File: config.mk
export PLATFORM = ihp-sg13g2
export DESIGN_NAME = coeff_index_encoder
export DESIGN_NICKNAME = d
export VERILOG_FILES = /design/src/rtl/dct_pkg.sv /design/src/rtl/priority_encoder_64x6.sv /design/src/rtl/coeff_index_encoder.sv
export SDC_FILE = /design/constraint.sdc
export NUM_CORES = 1
export LEC_CHECK = 0
export BUFFER_PORTS_ARGS = -buffer_cell sg13g2_buf_1
export CAP_MARGIN = 20
export CORE_UTILIZATION = 55
export DETAILED_ROUTE_END_ITERATION = 16
export PLACE_DENSITY = 0.8
export SKIP_CTS_REPAIR_TIMING = 1
export SYNTH_ARGS = -nofsm -noshare
export SYNTH_HDL_FRONTEND = slang
export SYNTH_SLANG_ARGS = --single-unit
File: constraint.sdc
create_clock -name clk -period 3 [get_ports clk]
set_input_delay 0.75 -clock clk [delete_from_list [all_inputs] [get_ports clk]]
set_output_delay 0.75 -clock clk [all_outputs]
set_load 0.005 [all_outputs]
File: src/rtl/dct_pkg.sv
// ============================================================================
// Module : dct_pkg
// Desc   : Shared constants and state encoding for the DCT coefficient path.
// Rev    : 1.0  initial release
// ============================================================================
`default_nettype none

package dct_pkg;

  localparam int DCT_BLK_COEFFS = 64;
  localparam int DCT_IDX_W      = 6;

  typedef enum logic [1:0] {
    IDLE = 2'd0,
    EMIT = 2'd1,
    ZTOK = 2'd2
  } enc_state_t;

endpackage

`default_nettype wire

File: src/rtl/priority_encoder_64x6.sv
// ============================================================================
// Module : priority_encoder_64x6
// Desc   : Lowest-set-bit priority encoder with any/single-bit flags.
// Rev    : 1.0  initial release
// ============================================================================
`default_nettype none

module priority_encoder_64x6 #(
  parameter  int W     = 64,
  localparam int IDX_W = $clog2(W)
) (
  input  logic [W-1:0]     i_mask,
  output logic [IDX_W-1:0] o_idx,
  output logic             o_any_set,
  output logic             o_single_set
);

  // Scan downward so the lowest set bit is the final assignment.
  always_comb begin
    o_idx = '0;
    for (int i = W - 1; i >= 0; i--) begin
      if (i_mask[i]) begin
        o_idx = IDX_W'(i);
      end
    end
  end

  assign o_any_set    = |i_mask;
  assign o_single_set = o_any_set && ((i_mask & (i_mask - W'(1))) == '0);

endmodule

`default_nettype wire

File: src/rtl/coeff_index_encoder.sv
// ============================================================================
// Module : coeff_index_encoder
// Desc   : Serialises a per-block coefficient mask into ascending 6-bit
//          indices over valid/ready. Optional macro: ZERO_MASK_TOKEN_EN.
// Rev    : 1.0  initial release
// ============================================================================
`default_nettype none

module coeff_index_encoder
  import dct_pkg::*;
#(
  parameter  int W     = DCT_BLK_COEFFS,
  localparam int IDX_W = $clog2(W)
) (
  input  logic             clk,
  input  logic             rst,
  input  logic             in_valid,
  output logic             in_ready,
  input  logic [W-1:0]     in_mask,
  output logic             out_valid,
  input  logic             out_ready,
  output logic [IDX_W-1:0] out_idx,
  output logic             out_last,
  output logic             out_empty,
  output logic             busy
);

  enc_state_t       r_state;
  enc_state_t       w_state_nxt;
  logic [W-1:0]     r_mask;
  logic [IDX_W-1:0] w_idx;
  logic             w_any;
  logic             w_single;
  logic             w_accept;
  logic             w_pop;

  priority_encoder_64x6 #(
    .W (W)
  ) u_penc (
    .i_mask       (r_mask),
    .o_idx        (w_idx),
    .o_any_set    (w_any),
    .o_single_set (w_single)
  );

  assign w_accept = in_valid && (r_state == IDLE);
  assign w_pop    = out_ready && (r_state == EMIT);

  always_comb begin
    w_state_nxt = r_state;
    in_ready    = 1'b0;
    out_valid   = 1'b0;
    out_idx     = '0;
    out_last    = 1'b0;
    out_empty   = 1'b0;
    busy        = 1'b0;
    case (r_state)
      IDLE: begin
        in_ready = 1'b1;
        if (in_valid) begin
          if (|in_mask) begin
            w_state_nxt = EMIT;
          end else begin
`ifdef ZERO_MASK_TOKEN_EN
            w_state_nxt = ZTOK;
`else
            w_state_nxt = IDLE;
`endif
          end
        end
      end
      EMIT: begin
        busy      = 1'b1;
        out_valid = w_any;
        out_idx   = w_idx;
        out_last  = w_single;
        if (out_ready && w_single) begin
          w_state_nxt = IDLE;
        end
      end
`ifdef ZERO_MASK_TOKEN_EN
      ZTOK: begin
        busy      = 1'b1;
        out_valid = 1'b1;
        out_last  = 1'b1;
        out_empty = 1'b1;
        if (out_ready) begin
          w_state_nxt = IDLE;
        end
      end
`endif
      default: begin
        w_state_nxt = IDLE;
      end
    endcase
  end

  always_ff @(posedge clk or posedge rst) begin
    if (rst) begin
      r_state <= IDLE;
      r_mask  <= '0;
    end else begin
      r_state <= w_state_nxt;
      if (w_accept) begin
        r_mask <= in_mask;
      end else if (w_pop) begin
        // Clearing the lowest set bit advances to the next index.
        r_mask <= r_mask & (r_mask - W'(1));
      end
    end
  end

endmodule

`default_nettype wire
== Word level (Yosys, flattened, before mapping) ==
Cells that the tools add are included.

* Register bits: 66
* Bits of input ports: 68

* Add/subtract/negate cells: 1
* Equality and inequality tests: 3
* Mux-type cells: 75
* Bitwise logic cells: 1
* Reduce and logical (&&, ||, !) cells: 10

{| class="wikitable"
|+ Operator list
! kind !! number
|-
| $mux 6 || 65
|-
| $mux 64 || 2
|-
| $reduce_or 64->1 || 2
|-
| $and 64x64->64 || 1
|-
| $logic_not 64->1 || 1
|-
| $sub 64x1->64 const B || 1
|-
| $mux 1 || 5
|-
| $logic_and 1x1->1 || 4
|-
| $mux 2 || 2
|-
| $pmux 2 s2 || 1
|-
| $eq 2x1->1 const B || 1
|-
| $logic_not 2->1 || 1
|-
| $ne 2x1->1 const B || 1
|-
| $ne 2x2->1 const B || 1
|-
| $reduce_and 2->1 || 1
|-
| $reduce_bool 2->1 || 1
|}

== Logic depth before layout (Yosys ltp) ==
Gate-level depths: netlist (run 1).

* Depth after elaboration: 65
* Gate-level depth with buffers: 11

== Cells and area by module ==
A second synthesis (run 1) with hierarchy kept.

* Cells, all modules: 696
* Area total of the unflattened synthesis: 8995.9 sq um

{| class="wikitable"
|+ Modules (own cells, without submodules)
! module !! instances !! cells an instance !! area an instance (sq um) !! seq. area each (sq um)
|-
| coeff_index_encoder || 1 || 414 || 6321.9 || 3184.3
|-
| priority_encoder_64x6 || 1 || 282 || 2674.0 || 0.0
|}

== Worst setup path after synthesis (run 1) ==
OpenSTA, ideal clock, no wires.

* Kind: register -> output
* Start: register r_mask[36]
* End: output out_last
* Data arrival time: 1.708 ns
* Data required time: 2.250 ns
* Setup slack: 0.542 ns
* Cell stages (with the launch flop): 12
* Buffers on the path: 3
* Cells stage by stage: dfrbpq_1 -> buf_16 -> nor4_2 -> and4_1 -> buf_8 -> nand4_1 -> buf_4 -> o21ai_1 -> and4_1 -> nand4_1 -> nor4_2 -> and2_1

* Cells in the longest elaborated chain, start to end: 5
* Elaborated cells on any way between the ends: 6

{| class="wikitable"
|+ Ends and longest elaborated chain
! element !! line !! text
|-
| start: declaration || coeff_index_encoder.sv:30 || <nowiki>logic [W-1:0] r_mask;</nowiki>
|-
| start signal: assignment || coeff_index_encoder.sv:105 || <nowiki>r_mask <= in_mask;</nowiki>
|-
| start signal: assignment || coeff_index_encoder.sv:108 || <nowiki>r_mask <= r_mask & (r_mask - W'(1));</nowiki>
|-
| $sub 64x1->64 || priority_encoder_64x6.sv:29 || <nowiki>assign o_single_set = o_any_set && ((i_mask & (i_mask - W'(1))) == '0);</nowiki>
|-
| $and 64x64->64 || priority_encoder_64x6.sv:29 ||
|-
| $logic_not 64->1 || priority_encoder_64x6.sv:29 ||
|-
| $logic_and 1x1->1 (*) || priority_encoder_64x6.sv:29 ||
|-
| $mux 1 (*) || coeff_index_encoder.sv:57 || <nowiki>case (r_state)</nowiki>
|-
| end: declaration || coeff_index_encoder.sv:23 || <nowiki>output logic out_last,</nowiki>
|}

Every way passes the cells marked *; elsewhere a longest branch is shown, timed or not.

== Worst setup path in the final report (run 1) ==
* Start: register r_mask[16]
* End: output out_last

The elaborated chain is that of the path after synthesis.

==> results of run 1 <==
[flip-flops by register name (all words and copies together), names as in the netlist]
name / flops
r_mask: 64
r_state: 1
[through the flow]
step	utilization	hold WS, ns	setup WS (ns)	instances	setup TNS, ns
after floorplan	-	0.300	0.542	696	0
after global placement	0.580	0.310	0.321	752	0
after detailed placement	0.580	0.312	0.223	752	0
after CTS	0.610	0.321	-0.159	784	-0.159
after global routing	0.630	0.355	-0.0899	813	-0.0899
final	0.630	0.324	0.0417	813	0
[worst min-delay path by stage]
| stage | startpoint | end | slack (ns) | depth (start not counted) |
|---|---|---|---|---|
| after floorplan | r_mask[57] | r_mask[57] | 0.30 | 2 |
| after global placement | r_mask[48] | r_mask[48] | 0.31 | 2 |
| after detailed placement | r_mask[48] | r_mask[48] | 0.31 | 2 |
| after CTS | r_mask[48] | r_mask[48] | 0.32 | 2 |
| after global routing | r_mask[48] | r_mask[48] | 0.36 | 2 |
| final | r_mask[48] | r_mask[48] | 0.32 | 2 |
[worst register-to-register path, stage by stage, from the launching register on]
cell and delay [ns]:
dfrbpq_1 0.21, or4_1 0.25, nor4_2 0.22, buf_1 0.12, nand4_1 0.38, nand2b_1 0.24
nor2b_1 0.13, nand2_1 0.13, o21ai_1 0.12, o21ai_1 0.08
[cells in the final DEF, fill, tap and decap left out, types with 24 or more instances in the layout]
| cell type | netlist | layout |
|---|---|---|
| a21oi_1 | 35 | 35 |
| nor2_1 | 48 | 48 |
| nand2_1 | 71 | 71 |
| dfrbpq_1 | 65 | 54 |
| o21ai_1 | 140 | 140 |
| nor4_1 | 37 | 32 |
| inv_1 | 46 | 61 |
| nand4_1 | 24 | 24 |
| nand3_1 | 32 | 32 |
| buf_1 | 40 | 147 |
[logic make-up after synthesis]
group,Yosys count,synth area share
DFF,65,0.355
muxes,1,0.00202
AOI/OAI and AO/OA,194,0.203
buffers and inverters,118,0.106
other,1,0.000810
and+or+nand+nor,317,0.333
[cells in the mapped netlist]
cell / instances
buf_8: 3
nor4_1: 37
and2_1: 6
or3_2: 1
a22oi_1: 9
nor3_2: 1
buf_4: 7
nor2_1: 48
nand2b_1: 20
nand3_1: 32
o21ai_1: 140
buf_16: 1
mux2_1: 1
nand3b_1: 2
dfrbpq_1: 65
or2_1: 20
and4_1: 3
or2_2: 1
a21oi_1: 35
and3_1: 1
or4_1: 8
or3_1: 4
nor4_2: 9
buf_2: 21
tielo: 1
a21o_1: 7
inv_1: 46
nand2_1: 71
nand4_1: 24
nor2b_1: 10
buf_1: 40
nor3_1: 19
a221oi_1: 3
[area by class of cell]
type | count | area share
clock buffer | 17 | 0.0392
clock inverter | 15 | 0.00817
inverter | 46 | 0.0250
multi-input combinational | 512 | 0.489
sequential | 65 | 0.320
tie | 1 | 0.000726
timing repair buffer | 157 | 0.117
[metal layers]
| metal | global-route usage | up-vias |
|---|---|---|
| Metal3 | 0.172 | 345 |
| Metal5 | 0 | - |
| Metal1 | - | 2703 |
| Metal4 | 0.00538 | 6 |
| Metal2 | 0.291 | 2569 |
==> metrics.cfg, run 1 <==
[cts]
numClockSinks=65
cts_buffers=17
clk_pin_slew_ns=0.03
htreeDepth=4
insertion_delay_ns=0.34
cts_tree=done
ctsRootBufferMaster=buf_4
clk_path_buf_depth=2

[final_layout]
area_delta_synth_final_pct=11.6
diodes=0
num-nets-final=868
seqCellArea_um2=3200
multi_input_area_um2=4890
fill_cells=878
stdcell_area_um2=10000
drive_above_1_share=0.0713

[logic_synthesis]
ys_types=33
syn-num-nets=764
ys_ff_latch=65
ys_warn_count=1
synth_area_um2=8960
yosysTopAreaCellShare=0.355
synth_cells=696
synth_top_cell_by_area=dfrbpq_1
avgSynthCellArea_um2=12.9
ys_seq_area_frac=0.355
netlist_top_cells_area=dfrbpq_1 36%, o21ai_1 14%, nand2_1 5.8%

[critical_path]
path_class=reg2out
required_ns=2.25
critPathLaunch=r_mask[16]
worst_setup_path_start_kind=flip-flop
max_stage_delay_ns=0.27
crit_end=out_last
r2r_start=r_mask[21]
critPathBufInv=3
crit_arrival_ns=2.21
reg2reg_depth=9
timing.rr.end=r_mask[45]
crit_slowest_cell=and4_2
path_cells=nor3_2, and4_2, nand4_1, buf_2, buf_1, or3_1, a22oi_1, nand4_1, nor4_2, and2_1, buf_2
cp_max_fo=8
end_kind=output port
cp.depth=11
critPathTopFamily=simple AND/OR/NAND/NOR gates
ff2ff_setup_slack_ns=1.00

[sta]
finalHoldViolations=0
rsz0062_at_grt=yes
drv_slew=0
slew_headroom=0.827
drv_fanout=1
tightest_slew_ns=0.435
post-route-period-util=0.986
setup_viol=0
period_needed_ns=2.96
fin_worst_skew_ns=0.00738
fmax_mhz=338

[detailed_routing]
wl_metal2_um=10700
routed_via_density=6.92
top_layer=Metal5
wl_metal4_um=2070
vias=5623
firstDrtPassIters=5
drcViolationCount=0
wl_metal3_um=9400
routed_wl_um=22200
drt_iter0_drc=620
ant_nets=0
wire_per_inst_um=27.3

[grt]
track_usage=0.113
antenna_found_initial=0
grt_overflow_total=0
grt_pass1_wl_um=33900
grt_pass1_vias=5303
grt_max_degree=17

[status]
violations=max-fanout violations
outcome=complete, but fails checks

[run]
max-cap-violations=0

[placement]
gp_congestion=0.569
placed_area_um2=9200
port-buffer-count=77
place.detailed.hpwl_um=17500

[die]
core-area_um2=15900
rows=33
die_h_um=163
die_w_um=163
taps=0
die_area_um2=26500
start_util=0.565
ios=79

[min_path]
hp-class=reg2reg

Power of run 1 is left out: the tool's default activity adds up to more than one toggle a clock period on the data nets, which glitch-free logic cannot reach.
==> run 2, diff against run 1 <==
GPL_TIMING_DRIVEN = 0   (was unset)
==> metrics.cfg, run 2 (synthesis results as in run 1) <==
[detailed_routing]
ant_nets=0  ; unchanged
routed_wl_um=24600  ; was 22200 um
routed_via_density=6.94  ; was 6.92
drt_iter0_drc=606  ; was 620
wire_per_inst_um=28.3  ; was 27.3 um
vias=6049  ; was 5623
firstDrtPassIters=5  ; unchanged
drcViolationCount=0  ; unchanged

[sta]
slew_headroom=0.871  ; was 0.827
rsz0062_at_grt=yes  ; unchanged
fmax_mhz=315  ; was 338 MHz
period_needed_ns=3.17  ; was 2.96 ns
tightest_slew_ns=0.324  ; was 0.435 ns
finalHoldViolations=0  ; unchanged
setup_slack_ns=-0.174  ; was 0.0417 ns
fin_worst_skew_ns=0.00501  ; was 0.00738 ns
setup_viol=1  ; was 0
post-route-period-util=1.06  ; was 0.986
drv_slew=0  ; unchanged
drv_fanout=1  ; unchanged

[cts]
ctsRootBufferMaster=buf_4  ; unchanged
numClockSinks=65  ; unchanged
insertion_delay_ns=0.34  ; about the same
cts_buffers=17  ; unchanged
htreeDepth=4  ; unchanged
cts_tree=done  ; unchanged
clk_path_buf_depth=2  ; unchanged
clk_pin_slew_ns=0.03  ; about the same

[critical_path]
crit_slowest_cell=and4_1  ; was and4_2
path_cells=buf_8, nor4_2, buf_2, and4_1, buf_8, nand4_1, buf_2, buf_8, buf_16, o21ai_1, and4_1, nand4_1, nor4_2, and2_1, buf_2  ; was nor3_2, and4_2, nand4_1, buf_2, buf_1, or3_1, a22oi_1, nand4_1, nor4_2, and2_1, buf_2
required_ns=2.25  ; about the same
end_kind=output port  ; unchanged
cp_max_fo=8  ; unchanged
path_class=reg2out  ; unchanged
crit_arrival_ns=2.42  ; was 2.21 ns
worst_setup_path_start_kind=flip-flop  ; unchanged
ff2ff_setup_slack_ns=0.81  ; was 1.00 ns
max_stage_delay_ns=0.20  ; was 0.27 ns

[grt]
grt_max_degree=17  ; unchanged
grt_pass1_vias=5543  ; was 5303
track_usage=0.125  ; was 0.113
grt_pass1_wl_um=37200  ; was 33900 um
grt_overflow_total=0  ; unchanged
antenna_found_initial=0  ; unchanged

[final_layout]
drive_above_1_share=0.0907  ; was 0.0713
area_delta_synth_final_pct=18.7  ; was 11.6%
top_register=r_mask  ; unchanged
final_cell_mix=181 x buf_1, 140 x o21ai_1, 71 x nand2_1  ; was 147 x buf_1, 140 x o21ai_1, 71 x nand2_1
top_regs=r_mask (64), r_state (1)  ; unchanged
largest_register_ffs=64  ; unchanged
fill_cells=846  ; was 878
fin_util=0.670  ; was 0.630
final_common_cell=buf_1  ; unchanged
num-nets-final=926  ; was 868
diodes=0  ; unchanged

[die]
die_w_um=163  ; unchanged
taps=0  ; unchanged
rows=33  ; unchanged
start_util=0.565  ; unchanged
die_area_um2=26500  ; unchanged
core-area_um2=15900  ; unchanged
die_h_um=163  ; unchanged
ios=79  ; unchanged

[run]
max-cap-violations=0  ; unchanged

[placement]
gp_congestion=0.554  ; was 0.569
port-buffer-count=77  ; unchanged
place.detailed.hpwl_um=19200  ; was 17500 um

[status]
violations=max-fanout violations, negative setup slack  ; was max-fanout violations
outcome=complete, but fails checks  ; unchanged

[min_path]
hp-class=reg2reg  ; unchanged

-- run 2: changes by cell type in the layout (fill, tap and decap cells not counted), sizes merged --
| cell | before | now |
|---|---|---|
| buf | 174 | 232 |
-- run 2: area by class of cell --
type                       instances  area (um^2)  share of cell area
buffer                            60          613              0.0577
clock buffer                      17          392              0.0369
clock inverter                    15         81.6             0.00768
inverter                          46          250              0.0235
multi-input combinational        512         4880               0.459
sequential                        65         3200               0.301
tie                                1         7.26            0.000682
timing repair buffer             155         1210               0.114
-- run 2: worst max-delay path, delay by kind of cell (launching register included) --
family | cells | cell delay, ns
buf+inv | 7 | 0.68
simple gates | 7 | 1.10
flops | 1 | 0.19
compound gates | 1 | 0.11
-- run 2: path summary, 6_finish.rpt --
path,depth (start not counted),end,start
setup / recovery,15,out_last,r_mask[37]
hold / removal,2,r_mask[22],r_mask[22]
setup reg to reg,15,r_state[0],r_mask[37]
hold reg to reg,2,r_mask[22],r_mask[22]
max in group asynchronous,6,r_mask[0],rst
min in group asynchronous,3,r_mask[39],rst
-- run 2: stage by stage --
| stage | hold slack (ns) | cells | cell area (um^2) | setup WS, ns | TNS (ns) |
|---|---|---|---|---|---|
| after floorplan | 0.300 | 696 | 8960 | 0.542 | 0 |
| after global placement | 0.323 | 773 | 9520 | 0.158 | 0 |
| after detailed placement | 0.329 | 808 | 9770 | -0.0531 | -0.0531 |
| after CTS | 0.341 | 840 | 10200 | -0.491 | -0.491 |
| after global routing | 0.365 | 871 | 10600 | -0.318 | -0.318 |
| final | 0.341 | 871 | 10600 | -0.174 | -0.174 |
-- run 2: layer usage --
layer / wire length (um) / global-route usage / vias to the layer above
Metal1: - / - / 2818
Metal2: 11600 / 0.322 / 2786
Metal3: 10300 / 0.184 / 435
Metal4: 2720 / 0.00971 / 10
Metal5: 12 / 0 / -
Power of run 2 is left out for the same reason.
==> run 3, diff against run 2 <==
SYNTH_HIERARCHICAL = 1   (was unset)
==> metrics.cfg, run 3 <==
[pwr]
p_int_uw=3760
swShare=0.432
p_per_area_nw_per_um2=584
p_comb_frac=0.596
leakagePower_uw=0.351
peakVddDrop_mv=11.0
power_frac_seq=0.296
clock_power_share=0.108
switchingPower_uw=2850

[cts]
numClockSinks=65  ; unchanged
insertion_delay_ns=0.35  ; was 0.34 ns
ctsRootBufferMaster=buf_4  ; unchanged
clk_pin_slew_ns=0.04  ; was 0.03 ns
cts_buffers=17  ; unchanged
cts_tree=done  ; unchanged
clk_path_buf_depth=2  ; unchanged
htreeDepth=4  ; unchanged

[grt]
antenna_found_initial=0  ; unchanged
grt_pass1_vias=6007  ; was 5543
track_usage=0.145  ; was 0.125
grt_max_degree=17  ; unchanged
grt_overflow_total=0  ; unchanged
grt_pass1_wl_um=42700  ; was 37200 um

[final_layout]
fill_cells=765  ; was 846
drive_above_1_share=0.0976  ; was 0.0907
seqCellArea_um2=3210  ; was 3200 um^2
fin_util=0.713  ; was 0.670
diodes=0  ; unchanged
top_regs=r_mask (64), r_state (1)  ; unchanged
largest_register_ffs=64  ; unchanged
num-nets-final=987  ; was 926
final_common_cell=buf_1  ; unchanged
multi_input_area_um2=5490  ; was 4880 um^2
area_delta_synth_final_pct=25.8  ; was 18.7%
instances_no_fill=932  ; was 871
stdcell_area_um2=11300  ; was 10600 um^2
final_cell_mix=200 x buf_1, 110 x nand2_1, 85 x o21ai_1  ; was 181 x buf_1, 140 x o21ai_1, 71 x nand2_1
top_register=r_mask  ; unchanged

[sta]
finalHoldViolations=0  ; unchanged
tightest_slew_ns=0.378  ; was 0.324 ns
post-route-period-util=1.05  ; was 1.06
fmax_mhz=316  ; was 315 MHz
rsz0062_at_grt=yes  ; unchanged
drv_fanout=1  ; unchanged
drv_slew=0  ; unchanged
slew_headroom=0.849  ; was 0.871
setup_slack_ns=-0.163  ; was -0.174 ns
fin_worst_skew_ns=0.00873  ; was 0.00501 ns
period_needed_ns=3.16  ; was 3.17 ns
setup_viol=1  ; unchanged

[critical_path]
crit_arrival_ns=2.41  ; was 2.42 ns
ff2ff_setup_slack_ns=0.73  ; was 0.81 ns
r2r_start=r_mask[14]  ; was r_mask[37]
path_class=reg2out  ; unchanged
critPathBufInv=8  ; was 7
reg2reg_depth=17  ; was 15
crit_slowest_cell=nor4_2  ; was and4_1
cp_max_fo=7  ; was 8
path_cells=buf_8, nor4_2, nand4_1, buf_2, buf_8, buf_8, buf_16, buf_1, nor2_2, a21oi_1, nor4_2, nand4_1, nor4_2, buf_2, and2_1, buf_2  ; was buf_8, nor4_2, buf_2, and4_1, buf_8, nand4_1, buf_2, buf_8, buf_16, o21ai_1, and4_1, nand4_1, nor4_2, and2_1, buf_2
worst_setup_path_start_kind=flip-flop  ; unchanged
critPathTopFamily=simple AND/OR/NAND/NOR gates  ; unchanged
cp.depth=16  ; was 15
required_ns=2.25  ; about the same
end_kind=output port  ; unchanged
max_stage_delay_ns=0.21  ; was 0.20 ns
timing.rr.end=r_state[0]  ; unchanged

[logic_synthesis]
netlist_top_cells_area=dfrbpq_1 35%, nand2_1 8.9%, o21ai_1 8.6%  ; was dfrbpq_1 36%, o21ai_1 14%, nand2_1 5.8%
synth_cells=696  ; unchanged
avgSynthCellArea_um2=12.9  ; about the same
yosysTopAreaCellShare=0.354  ; was 0.355
ys_warn_count=4  ; was 1
synth_top_cell_by_area=dfrbpq_1  ; unchanged
ys_ff_latch=65  ; unchanged
ys_seq_area_frac=0.354  ; was 0.355
yosysMostFrequentCell=nand2_1  ; was o21ai_1
synthFlopType=dfrbpq_1  ; unchanged
synth_common_cells=110 x nand2_1, 85 x o21ai_1, 65 x dfrbpq_1  ; was 140 x o21ai_1, 71 x nand2_1, 65 x dfrbpq_1
ys_types=32  ; was 33
syn-num-nets=764  ; unchanged
synth_area_um2=9000  ; was 8960 um^2

[die]
die_h_um=163  ; about the same
die_area_um2=26500  ; about the same
start_util=0.567  ; was 0.565
rows=33  ; unchanged
core-area_um2=15900  ; unchanged
taps=0  ; unchanged
ios=79  ; unchanged
die_w_um=163  ; about the same

[placement]
placed_area_um2=10000  ; was 9770 um^2
port-buffer-count=77  ; unchanged
gp_congestion=0.567  ; was 0.554
dp_cells=838  ; was 808
place.detailed.hpwl_um=22400  ; was 19200 um

[min_path]
holdPathStages=2  ; unchanged
hp-start=r_mask[8]  ; was r_mask[22]
hp-class=reg2reg  ; unchanged
hold-path-endpoint=r_mask[8]  ; was r_mask[22]

[detailed_routing]
vias=7063  ; was 6049
drcViolationCount=0  ; unchanged
ant_nets=0  ; unchanged
drt_iter0_drc=938  ; was 606
wire_per_inst_um=32.4  ; was 28.3 um
routed_via_density=7.58  ; was 6.94
routed_wl_um=30200  ; was 24600 um
firstDrtPassIters=5  ; unchanged

[status]
violations=max-fanout violations, negative setup slack  ; unchanged
outcome=complete, but fails checks  ; unchanged

[run]
max-cap-violations=0  ; unchanged

-- run 3: cell count changes after synthesis, moves of 12 or more --
| cell | delta |
|---|---|
| o21ai_1 | -55 |
| nand2_1 | +39 |
| a22oi_1 | +35 |
| buf_1 | -22 |
| nor3_1 | +18 |
| nor4_1 | +18 |
| buf_2 | -15 |
| and2_1 | +13 |
| nand3_1 | -12 |
-- run 3: through the flow --
stage                     TNS (ns)  hold slack (ns)  setup WS, ns  power, uW
final                       -0.163            0.319        -0.163       6610
after global routing        -0.237            0.326        -0.237       6930
after CTS                   -0.494            0.307        -0.494       5650
after detailed placement    -0.123            0.297        -0.123       4930
after global placement           0            0.326         0.184       4670
after floorplan                  0            0.293         0.626       3870
-- run 3: kinds of logic after synthesis --
| group | after synthesis | synth area share |
|---|---|---|
| AOI/OAI and AO/OA | 178 | 0.192 |
| buffers and inverters | 60 | 0.0434 |
| and+or+nand+nor | 392 | 0.409 |
| other | 1 | 0.000807 |
| DFF | 65 | 0.354 |
-- run 3: power by group through the flow --
stage	combinational, uW	clock (uW)	sequential (uW)
floorplan	1940	0	1940
global placement	2590	0	2090
detailed placement	3000	0	1930
CTS	3020	711	1920
global route	4200	752	1980
finish	3940	712	1960
-- run 3: cell type report --
cell class / instances / share of cell area
multi-input cells: 570 / 0.485
flip-flops and latches: 65 / 0.284
repair buffers: 204 / 0.153
clock buffers: 17 / 0.0346
plain buffers: 25 / 0.0189
inverters: 35 / 0.0168
clock inverters: 15 / 0.00722
tie cells: 1 / 0.000641
-- run 3: layer usage --
metal | vias to the layer above | routed length (um) | share of wire | GRT usage
Metal3 | 754 | 12400 | 0.41 | 0.215
Metal1 | 3052 | - | - | -
Metal2 | 3231 | 12800 | 0.42 | 0.371
Metal4 | 26 | 4880 | 0.16 | 0.0145
Metal5 | - | 180 | 0.0060 | 0
-- run 3: how the worst max path moves through the flow --
stage / start / end / slack (ns)
after floorplan: r_mask[17] / out_last / 0.63
after global placement: r_mask[45] / out_last / 0.18
after global routing: r_mask[14] / out_last / -0.24
after CTS: r_mask[6] / out_last / -0.49
after detailed placement: r_mask[6] / out_last / -0.12
final: r_mask[14] / out_last / -0.16
-- run 3: tightest hold or removal path, stage by stage (launching register included) --
cell and delay (ns):
dfrbpq_2 0.20, nand3_1 0.05, o21ai_1 0.04
Note: power is estimated with default switching activity, not from simulation.
